## config.mk

```make
export PLATFORM = asap7
export DESIGN_NAME = encoder_period_meter
export DESIGN_NICKNAME = d
export VERILOG_FILES = /design/src/rtl/encoder_period_meter.sv
export SDC_FILE = /design/constraint.sdc
export NUM_CORES = 1
export LEC_CHECK = 0
export ABC_AREA = 1
export BUFFER_PORTS_ARGS = -buffer_cell BUFx2_ASAP7_75t_R
export CORE_ASPECT_RATIO = 1.25
export CORE_MARGIN = 1
export CORE_UTILIZATION = 50
export CORNER = BC
export DETAILED_ROUTE_END_ITERATION = 16
export PLACE_DENSITY_LB_ADDON = 0.3
export SKIP_LAST_GASP = 1
export SYNTH_ARGS = -nofsm -noshare
export SYNTH_HDL_FRONTEND = slang
export SYNTH_SLANG_ARGS = --single-unit
```

## constraint.sdc

```tcl
# times in ps, capacitances in fF
create_clock -name clk -period 607 [get_ports clk]
set_clock_uncertainty 15 [all_clocks]
set_input_delay 91.05 -clock clk [delete_from_list [all_inputs] [get_ports clk]]
set_output_delay 91.05 -clock clk [all_outputs]
set_load 2 [all_outputs]
```

## src/rtl/encoder_period_meter.sv

```systemverilog
// Encoder period meter: measures clocks between qualified encoder edges after a
// synchroniser and glitch filter. It flags a stall when no edge arrives within TIMEOUT
// and averages the last 2^AVG_LOG2 periods for the speed loop.
module encoder_period_meter #(
  parameter int unsigned WIDTH       = 32,
  parameter int unsigned SYNC_STAGES = 2,
  parameter int unsigned FILTER_LEN  = 4,
  parameter int unsigned AVG_LOG2    = 2,
  parameter int unsigned TIMEOUT     = 1_000_000
) (
  input  logic             clk,
  input  logic             reset,
  input  logic             encoder,
  input  logic [1:0]       edge_sel,
  input  logic             clear,
  output logic [WIDTH-1:0] period,
  output logic             period_valid,
  output logic [WIDTH-1:0] period_avg,
  output logic             avg_valid,
  output logic             stalled
);

  localparam int unsigned DEPTH  = 1 << AVG_LOG2;
  localparam int unsigned RUN_W  = (FILTER_LEN > 1) ? $clog2(FILTER_LEN) : 1;
  localparam int unsigned PTR_W  = (AVG_LOG2 > 0) ? AVG_LOG2 : 1;
  localparam int unsigned FILL_W = $clog2(DEPTH + 1);
  localparam int unsigned SUM_W  = WIDTH + AVG_LOG2;

  logic [SYNC_STAGES-1:0] sync_q;
  logic                   sync_out;
  logic                   filt_q;
  logic                   filt_dly_q;
  logic [RUN_W-1:0]       run_q;
  logic                   qual_q;
  logic [WIDTH-1:0]       cnt_q;
  logic                   armed_q;
  logic                   push_q;
  logic                   take;
  logic                   hit;
  logic                   flush;

  logic [WIDTH-1:0]       win_q [DEPTH];
  logic [PTR_W-1:0]       wr_ptr_q;
  logic [FILL_W-1:0]      fill_q;
  logic [SUM_W-1:0]       sum_q;
  logic [WIDTH-1:0]       old_entry;
  logic [SUM_W-1:0]       sum_next;
  logic [FILL_W-1:0]      fill_next;

  assign sync_out = sync_q[SYNC_STAGES-1];

  // Synchroniser shift chain for the asynchronous encoder input.
  always_ff @(posedge clk or negedge reset) begin
    if (!reset) begin
      sync_q <= '0;
    end else begin
      sync_q <= {sync_q[SYNC_STAGES-2:0], encoder};
    end
  end

  // Glitch filter: accept a new level only after FILTER_LEN consecutive differing samples.
  always_ff @(posedge clk or negedge reset) begin
    if (!reset) begin
      filt_q <= 1'b0;
      run_q  <= '0;
    end else if (sync_out != filt_q) begin
      if (run_q == RUN_W'(FILTER_LEN - 1)) begin
        filt_q <= sync_out;
        run_q  <= '0;
      end else begin
        run_q <= run_q + RUN_W'(1);
      end
    end else begin
      run_q <= '0;
    end
  end

  // Registered edge qualification, so an edge_sel change applies from the next cycle.
  always_ff @(posedge clk or negedge reset) begin
    if (!reset) begin
      filt_dly_q <= 1'b0;
      qual_q     <= 1'b0;
    end else begin
      filt_dly_q <= filt_q;
      qual_q     <= (filt_q & ~filt_dly_q & edge_sel[0]) | (~filt_q & filt_dly_q & edge_sel[1]);
    end
  end

  // Event decode: clear beats a qualified edge, and a qualified edge beats the timeout.
  always_comb begin
    take  = qual_q & ~clear;
    hit   = ~clear & ~qual_q & (cnt_q == WIDTH'(TIMEOUT));
    flush = clear | hit;
  end

  // Period counter, arming, stall detection and the period output register.
  always_ff @(posedge clk or negedge reset) begin
    if (!reset) begin
      cnt_q        <= '0;
      armed_q      <= 1'b0;
      push_q       <= 1'b0;
      period       <= '1;
      period_valid <= 1'b0;
      stalled      <= 1'b1;
    end else begin
      period_valid <= 1'b0;
      push_q       <= take & armed_q;
      if (clear) begin
        armed_q <= 1'b0;
        cnt_q   <= '0;
      end else if (take) begin
        cnt_q <= WIDTH'(1);
        if (armed_q) begin
          period       <= cnt_q;
          period_valid <= 1'b1;
        end else begin
          armed_q <= 1'b1;
          stalled <= 1'b0;
        end
      end else begin
        // Saturating count; running past TIMEOUT is what prevents a repeat stall pulse.
        if (cnt_q != '1) begin
          cnt_q <= cnt_q + WIDTH'(1);
        end
        if (hit) begin
          stalled      <= 1'b1;
          armed_q      <= 1'b0;
          period       <= '1;
          period_valid <= 1'b1;
        end
      end
    end
  end

  // Entry leaving the window only counts once the window is full.
  always_comb begin
    old_entry = (fill_q == FILL_W'(DEPTH)) ? win_q[wr_ptr_q] : '0;
    sum_next  = sum_q + SUM_W'(period) - SUM_W'(old_entry);
    fill_next = (fill_q == FILL_W'(DEPTH)) ? fill_q : fill_q + FILL_W'(1);
  end

  // Sliding-window average, updated the cycle after each measured period.
  always_ff @(posedge clk or negedge reset) begin
    if (!reset) begin
      for (int i = 0; i < int'(DEPTH); i++) begin
        win_q[i] <= '0;
      end
      wr_ptr_q   <= '0;
      fill_q     <= '0;
      sum_q      <= '0;
      period_avg <= '1;
      avg_valid  <= 1'b0;
    end else if (flush) begin
      fill_q     <= '0;
      sum_q      <= '0;
      period_avg <= '1;
      avg_valid  <= 1'b0;
    end else if (push_q) begin
      win_q[wr_ptr_q] <= period;
      wr_ptr_q        <= (wr_ptr_q == PTR_W'(DEPTH - 1)) ? '0 : wr_ptr_q + PTR_W'(1);
      sum_q           <= sum_next;
      fill_q          <= fill_next;
      if (fill_next == FILL_W'(DEPTH)) begin
        period_avg <= WIDTH'(sum_next >> AVG_LOG2);
        avg_valid  <= 1'b1;
      end
    end
  end

endmodule
```

==> impl_metrics.tcl, run 1 <==
set metrics [dict create \
    leakagePower_uw 0.132 \
    ff2ff_path_depth 16 \
    globalRoute.busiestLayer "M2" \
    cts_hold_buf 0 \
    r2r-start "wr_ptr_q[0]" \
    overflow 0 \
    slew_violations 18 \
    grt_max_degree 131 \
    endpoint "period_avg[28]" \
    worstSetupPathType "flop to flop" \
    syn_inst 1680 \
    setup_viol 0 \
    min_path_type "primary input to flop" \
    crit_required_ps 640 \
    grt_pass1_vias 14040 \
    die_height_um 26.5 \
    ys_seq_area_share_pct 43.5 \
    dieArea_um2 572 \
    crit_top_cell "NAND2x1" \
    crit_buf_inv 2 \
    cts.sinks 275 \
    m4_usage_pct 1.26 \
    arrival_ps 538 \
    finalCriticalPeriod_ps 505 \
    drt_iter0_drc 280 \
    rsz0062_at_grt "false" \
    antenna_left 0 \
    crit_path_end_kind "flop" \
    powerDensity_nw_per_um2 12900 \
    clk_pin_slew_worst_paths_ps 16 \
    slew_headroom_pct -2.37 \
    worst-path-stages 16 \
    syn_area_um2 240 \
    critPathTopFamily "adder cells" \
    cap_violations 0 \
    ys_types 41 \
    h-tree-depth 1 \
    syn_area_per_cell_um2 0.143 \
    initial_core_util_pct 50.5 \
    drive_above_1_share_pct 17.5 \
    ys_warn_count 1 \
    grt_pass1_wl_mm 7.25 \
    m2_usage_pct 22.8 \
    critPathLaunch "wr_ptr_q[0]" \
    clkLatencyLatePin_ps 68 \
    rows 90 \
    finalCritPeriodShare_pct 83.2 \
    final_cell_mix "283 x INVx1, 275 x DFFASRHQNx1, 275 x TIEHIx1" \
    n_fill_cell 2435 \
    tightestPinTransition_ps 328 \
    wl_mm 4.53 \
    cts.repair.resized 0 \
    path_max_fanout 32 \
    gp_congestion 0.586 \
    fin_area_um2 263 \
    violations "max-slew violations" \
    die_x_um 21.6 \
    ir_drop_mv 4.24 \
    first_pass_iters 4 \
    start_kind "flop" \
    cts_setup_buffers 0 \
    m3_usage_pct 21.5 \
    wl_per_cell_um 2.10 \
    dp_hpwl_mm 3.45 \
    diodes 0 \
    viasPerCell 7.01 \
    cts_max_path_buffers 3 \
    status "finished with violations" \
    drc_errors 0 \
    cts-root-buf "BUFx8" \
    ios 73 \
    crit_chain "INVx1 > NOR2x1 > BUFx3 > AO22x1 > OAI21x1 > FAx1 > FAx1 > AO21x1 > AO21x1 > AND3x1 > OAI21x1 > NAND2x1 > NAND2x1 > NAND2x1 > XNOR2x2 > AOI22x1" \
    clock.fmax_ghz 1.98 \
    track_usage_pct 9.70 \
    cpMaxStageDelayCell "FAx1" \
    port_buffers 72 \
    fin_setup_tns_ps 0 \
    hold_viol 0 \
    crit_path_max_incr_delay_ps 79 \
    dpl_cell_area_um2 257 \
    synth_seq_cells 275 \
    cts_made_buffers 16 \
    r2r_slack_ps 102 \
    layout.nets 2003 \
    num_vias 15091 \
    r2r_end "period_avg[28]" \
    cts_tree "done" \
    syn_to_final_growth_pct 9.58 \
    final_common_cell "INVx1" \
    core_area_um2 475 \
]
[cells in the mapped netlist]
cell type    instances  share of area, %
AND3x1              18              0.66
OR4x1                2             0.085
XOR2x2              60               4.0
AND3x4               1             0.085
BUFx6f               3              0.18
INVx3                1             0.030
INVx1              283               5.2
BUFx2               73               2.2
AO31x2               1             0.097
DFFASRHQNx1        275                43
AOI22x1             20               1.2
AOI221x1             3              0.26
OAI21x1            224                11
OR2x2                3              0.11
AO221x1              5              0.30
INVx2                2             0.049
NOR2x1              60               2.2
NOR3x1               2              0.13
AO21x1             126               4.6
AND2x2              88               3.2
AND5x1               5              0.24
NAND2x1            166               6.1
INVx4                1             0.036
AO21x2              17              0.72
OR4x2                1             0.049
NAND2x2              9              0.55
NOR2x2               7              0.43
BUFx3               24              0.88
TIEHIx1              1             0.018
OAI22x1             20               1.2
AND2x4               1             0.061
NAND3x1              2              0.13
OR3x1                1             0.036
MAJx2                2              0.11
AND4x1               5              0.21
AOI21x1             30               1.5
AO22x1              70               3.8
OA21x2               2             0.085
XNOR2x2             30               2.0
FAx1                32               2.7
OR5x1                4              0.19
[power breakdown]
part / internal [µW] / leakage, µW / switching [µW]
Clock: 269 / 0.00607 / 246
Combinational: 906 / 0.0963 / 1120
Sequential: 684 / 0.0298 / 161
Total: 1860 / 0.132 / 1530
[flip-flops by register name (all words and copies together) (netlist names), 2 cells and up]
signal and flops:
period 32, win_q 128, wr_ptr_q 2, sync_q 2
fill_q 3, run_q 2, sum_q 34, cnt_q 32
period_avg 32
[routing by layer]
layer  routed length [µm]  up-vias
M2                   1650     8713
M6                      0        0
M7                      0        -
M4                    348       69
M5                     75        0
M3                   2460      702
M1                      -     5607
[layout make-up]
| type | count | area, µm² | share of cell area (%) |
|---|---|---|---|
| multi-input combinational | 1017 | 115 | 43.8 |
| inverter | 287 | 12.7 | 4.82 |
| sequential | 275 | 104 | 39.7 |
| timing repair buffer | 93 | 7.33 | 2.79 |
| tie | 275 | 12.0 | 4.58 |
| tap | 180 | 5.25 | 2.00 |
| clock buffer | 22 | 5.74 | 2.19 |
| clock inverter | 5 | 0.525 | 0.200 |
[how the worst min path moves through the flow]
stage                    from        end  slack, ps  cells past startpoint
floorplan           sync_q[0]  sync_q[1]         16                      1
global placement    sync_q[0]  sync_q[1]         17                      1
detailed placement  sync_q[0]  sync_q[1]         17                      1
CTS                   encoder  sync_q[0]          5                      1
global route          encoder  sync_q[0]        0.9                      1
finish                encoder  sync_q[0]          7                      1
[kinds of logic (layout without fill, tap and decap cells)]
group / count (synthesis) / after routing / synth area share [%]
AO/OA/AOI/OAI: 518 / 518 / 24.7
XOR/XNOR: 90 / 90 / 6.02
adder cells (fa/ha/maj): 34 / 34 / 2.83
buffers and inverters: 387 / 407 / 8.55
flip-flops: 275 / 275 / 43.5
other: 1 / 275 / 0.0182
AND/OR/NAND/NOR: 375 / 375 / 14.4
[through the flow]
stage	instances	utilization (%)	power (µW)	worst slack (ps)	hold slack [ps]
floorplan	1954	-	2660	164	15.8
global placement	2127	54.0	2860	114	17.4
detailed placement	2127	54.0	2880	108	17.1
CTS	2154	55.3	3400	103	4.74
global route	2154	55.3	3500	85.5	0.908
finish	2154	55.3	3390	102	7.27
(Power assumes the default switching activity.)
==> run 2, diff against run 1 <==
- clock period: 607 -> 510 ps (I/O delays scaled with it)
==> impl_metrics.tcl, run 2 (synthesis results as in run 1) <==
set metrics [dict create \
    port_buffers 72 \
    cts_tree "done" \
    drt_iter0_drc 367 \
    layout.nets 2014 \
    tightestPinTransition_ps 148 \
    start_kind "flop" \
    wl_per_cell_um 2.07 \
    crit_top_cell "NAND2x1" \
    diodes 0 \
    final_cell_mix "283 x INVx1, 275 x DFFASRHQNx1, 275 x TIEHIx1" \
    cap_violations 0 \
    drive_above_1_share_pct 18.0 \
    rows 90 \
    wl_mm 4.48 \
    overflow 0 \
    track_usage_pct 9.53 \
    grt_max_degree 106 \
    powerDensity_nw_per_um2 15200 \
    leakagePower_uw 0.134 \
    crit_required_ps 541 \
    fin_util_pct 55.8 \
    fin_area_um2 265 \
    die_height_um 26.5 \
    largest_reg_flops 128 \
    crit_path_max_incr_delay_ps 79 \
    dpl_cell_area_um2 258 \
    viasPerCell 7.02 \
    cts-root-buf "BUFx8" \
    ios 73 \
    antenna_left 0 \
    finalCritPeriodShare_pct 93.4 \
    drc_errors 0 \
    gp_congestion 0.609 \
    clk_pin_slew_worst_paths_ps 14 \
    crit_chain "INVx1 > NOR2x1 > AO22x1 > OAI21x1 > FAx1 > FAx1 > AO21x1 > AO21x1 > AND3x1 > OAI21x1 > NAND2x1 > NAND2x1 > NAND2x1 > XNOR2x2 > AOI22x1" \
    multi_input_area_um2 115 \
    worstSetupPathType "flop to flop" \
    h-tree-depth 1 \
    final_common_cell "INVx1" \
    crit_path_end_kind "flop" \
    clkLatencyLatePin_ps 67 \
    status "finished, final reports clean" \
    slew_violations 0 \
    cts_max_path_buffers 3 \
    num_vias 15206 \
    fin_setup_tns_ps 0 \
    syn_to_final_growth_pct 10.4 \
    arrival_ps 508 \
    cpMaxStageDelayCell "FAx1" \
    top_register "win_q" \
    clock.fmax_ghz 2.10 \
    grt_pass1_vias 13797 \
    min_path_type "primary input to flop" \
    hold_viol 0 \
    grt_pass1_wl_mm 7.19 \
    rsz0062_at_grt "false" \
    top_regs "win_q: 128 flops, sum_q: 34 flops" \
    cts_made_buffers 16 \
    finalCriticalPeriod_ps 476 \
    regArea_um2 104 \
    n_fill_cell 2468 \
    core_area_um2 475 \
    cts.sinks 275 \
    dp_hpwl_mm 3.42 \
    first_pass_iters 6 \
    setup_viol 0 \
    initial_core_util_pct 50.5 \
    slew_headroom_pct 53.8 \
    dieArea_um2 572 \
    path_max_fanout 8 \
    die_x_um 21.6 \
    ir_drop_mv 4.97 \
]
[run 2: power by group]
part,switching [µW],internal (µW),leakage [µW],total (µW)
sequential,189,813,0.0298,1000
clock,302,314,0.00609,615
combinational,1330,1080,0.0983,2410
[run 2: area by class of cell]
class,instances,area share (%)
clock inverters,8,0.468
flip-flops and latches,275,39.4
well taps,180,1.98
multi-input cells,1017,43.4
tie cells,275,4.54
repair buffers,104,3.36
inverters,287,4.78
clock buffers,20,2.08
[run 2: per-layer routing]
layer	vias to the layer above	share of wire [%]	track usage (%)	wire, µm
M6	0	0	0	0
M5	0	2.2	1.77	98
M1	5628	-	-	-
M4	78	8.0	1.16	359
M7	-	0	0	0
M2	8741	38	23.3	1690
M3	759	52	20.3	2330
[run 2: critical path: cells and delay by family, from the launching register on]
kind	cells	cell delay (ps)
AO/OA/AOI/OAI	6	104
XOR/XNOR	1	29
adder cells (fa/ha/maj)	2	122
buffers and inverters	1	30
flip-flops	1	61
AND/OR/NAND/NOR	5	92
[run 2: timing repair]
action,4_1_cts,5_1_grt
setup buffers,0,0
endpoints found under the hold margin,6,0
gates resized for setup,0,0
hold buffers,2,0
[run 2: per-stage QoR]
stage | cells | power (µW) | setup WS, ps | hold slack, ps
2_1_floorplan | 1954 | 3160 | 67.1 | 15.8
3_3_place_gp | 2135 | 3410 | 48.7 | 17.4
3_5_place_dp | 2135 | 3430 | 42.5 | 17.3
4_1_cts | 2165 | 4040 | 38.8 | 0.973
5_1_grt | 2166 | 4170 | 17.2 | 2.54
6_report | 2166 | 4030 | 33.6 | 6.11
[run 2: final timing paths]
path | slack, ps | to | cells after the start | start
worst min register to register | 17 | sync_q[1] | 1 | sync_q[0]
min in group asynchronous | 8 | sum_q[29] | 2 | reset
worst min-delay path | 6 | sync_q[0] | 2 | encoder
max in group asynchronous | 285 | period[21] | 4 | reset
worst max register to register | 34 | period_avg[28] | 15 | wr_ptr_q[1]
worst max-delay path | 34 | period_avg[28] | 15 | wr_ptr_q[1]
==> run 3, diff against run 2 <==
- CORE_UTILIZATION: 50 -> 60
- clock period: 510 -> 490 ps (I/O delays scaled with it)
==> impl_metrics.tcl, run 3 (synthesis results as in run 1) <==
set metrics [dict create \
    status "finished, final reports clean" \
    clk_pin_slew_worst_paths_ps 15 \
    r2r_slack_ps 37 \
    path_max_fanout 7 \
    crit_required_ps 523 \
    wl_mm 4.46 \
    critPathTopFamily "adder cells" \
    crit_buf_inv 1 \
    crit_path_end_kind "flop" \
    h-tree-depth 1 \
    drive_above_1_share_pct 18.0 \
    n_fill_cell 2027 \
    ff2ff_path_depth 15 \
    crit_path_max_incr_delay_ps 80 \
    drc_errors 0 \
    rsz0062_at_grt "false" \
    viasPerCell 7.15 \
    finalCriticalPeriod_ps 453 \
    crit_chain "AND2x2 > NAND2x1 > INVx1 > OAI21x1 > FAx1 > FAx1 > AO21x1 > AO21x1 > AND3x1 > OAI21x1 > NAND2x1 > NAND2x1 > NAND2x1 > XNOR2x2 > AOI22x1" \
    fin_setup_tns_ps 0 \
    r2r-start "fill_q[0]" \
    die_height_um 24.4 \
    cts_setup_buffers 0 \
    track_usage_pct 11.4 \
    antenna_left 0 \
    min_path_type "primary input to flop" \
    drt_iter0_drc 293 \
    grt_pass1_vias 14167 \
    arrival_ps 486 \
    hp-start "edge_sel[1]" \
    r2r_end "period_avg[28]" \
    slew_headroom_pct 40.2 \
    cts_max_path_buffers 3 \
    dp_hpwl_mm 3.41 \
    holdPathStages 2 \
    worstSetupPathType "flop to flop" \
    die_x_um 19.9 \
    initial_core_util_pct 60.8 \
    grt_max_degree 81 \
    cpMaxStageDelayCell "FAx1" \
    cts_tree "done" \
    final_cell_mix "283 x INVx1, 275 x DFFASRHQNx1, 275 x TIEHIx1" \
    hold_viol 0 \
    diodes 0 \
    setup_viol 0 \
    final_common_cell "INVx1" \
    cap_violations 0 \
    top_regs "win_q: 128 flops, sum_q: 34 flops" \
    critPathLaunch "fill_q[0]" \
    top_register "win_q" \
    cts_made_buffers 16 \
    gp_congestion 0.568 \
    largest_reg_flops 128 \
    ir_drop_mv 6.87 \
    clock.fmax_ghz 2.21 \
    num_vias 15370 \
    core_area_um2 395 \
    start_kind "flop" \
    overflow 0 \
    rows 82 \
    syn_to_final_growth_pct 10.1 \
    grt_pass1_wl_mm 7.22 \
    holdPathEnd "qual_q" \
    wl_per_cell_um 2.08 \
    dieArea_um2 484 \
    port_buffers 72 \
    finalCritPeriodShare_pct 92.5 \
    crit_top_cell "NAND2x1" \
    cts-root-buf "BUFx8" \
    fin_area_um2 264 \
    cts.sinks 275 \
    layout.nets 2015 \
    ios 73 \
    first_pass_iters 4 \
    clkLatencyLatePin_ps 66 \
    cts.repair.resized 0 \
    cts_hold_buf 2 \
    leakagePower_uw 0.134 \
    tightestPinTransition_ps 191 \
    dpl_cell_area_um2 257 \
    powerDensity_nw_per_um2 15900 \
    slew_violations 0 \
]
==> run 3: cell types whose count changed in the layout (fill, tap and decap cells not counted), sizes merged <==
| cell | previous run | this run |
|---|---|---|
| INV | 293 | 291 |
| CKINVDC | 2 | 1 |
| BUF | 124 | 127 |
==> run 3: stage by stage <==
stage	hold WS, ps	worst slack [ps]	cells	power (µW)	util (%)
6_report	7.56	36.5	2150	4190	66.9
5_1_grt	3.48	21.7	2150	4340	66.9
4_1_cts	1.44	37.7	2149	4200	66.9
3_5_place_dp	17.2	39.4	2120	3560	65.2
3_3_place_gp	16.9	48.8	2120	3540	65.2
2_1_floorplan	15.8	47.1	1954	3290	-
==> run 3: how the worst max path moves through the flow <==
stage	endpoint	slack, ps	cells after the start
6_report	period_avg[28]	37	15
3_5_place_dp	period_avg[28]	39	15
3_3_place_gp	period_avg[28]	49	15
2_1_floorplan	period_avg[28]	47	17
5_1_grt	period_avg[28]	22	15
4_1_cts	period_avg[28]	38	15
==> run 3: layout make-up <==
cell class	instances	area (µm²)	share of cell area (%)
Timing Repair Buffer	105	8.75	3.31
Tap cell	164	4.78	1.81
Clock buffer	22	5.74	2.18
Inverter	287	12.7	4.79
Clock inverter	5	0.773	0.293
Tie cell	275	12.0	4.56
Multi-Input combinational cell	1017	115	43.6
Sequential cell	275	104	39.5
==> run 3: worst register-to-register path, stage delays in order (launching register included) <==
cell and delay (ps):
DFFASRHQNx1 50, AND2x2 20, NAND2x1 11, INVx1 34
OAI21x1 22, FAx1 80, FAx1 43, AO21x1 21
AO21x1 20, AND3x1 26, OAI21x1 14, NAND2x1 20
NAND2x1 11, NAND2x1 11, XNOR2x2 29, AOI22x1 12
==> run 3: routing by layer <==
layer | track usage (%) | wire length (µm) | up-vias
M5 | 1.92 | 88 | 0
M6 | 0 | 0 | 0
M2 | 27.0 | 1540 | 8718
M7 | 0 | 0 | -
M3 | 24.5 | 2360 | 958
M4 | 2.04 | 478 | 66
M1 | - | - | 5628
==> run 3: power by group <==
part / switching [µW] / internal (µW)
Sequential: 195 / 846
Combinational: 1380 / 1130
Clock: 305 / 335
Total: 1880 / 2310
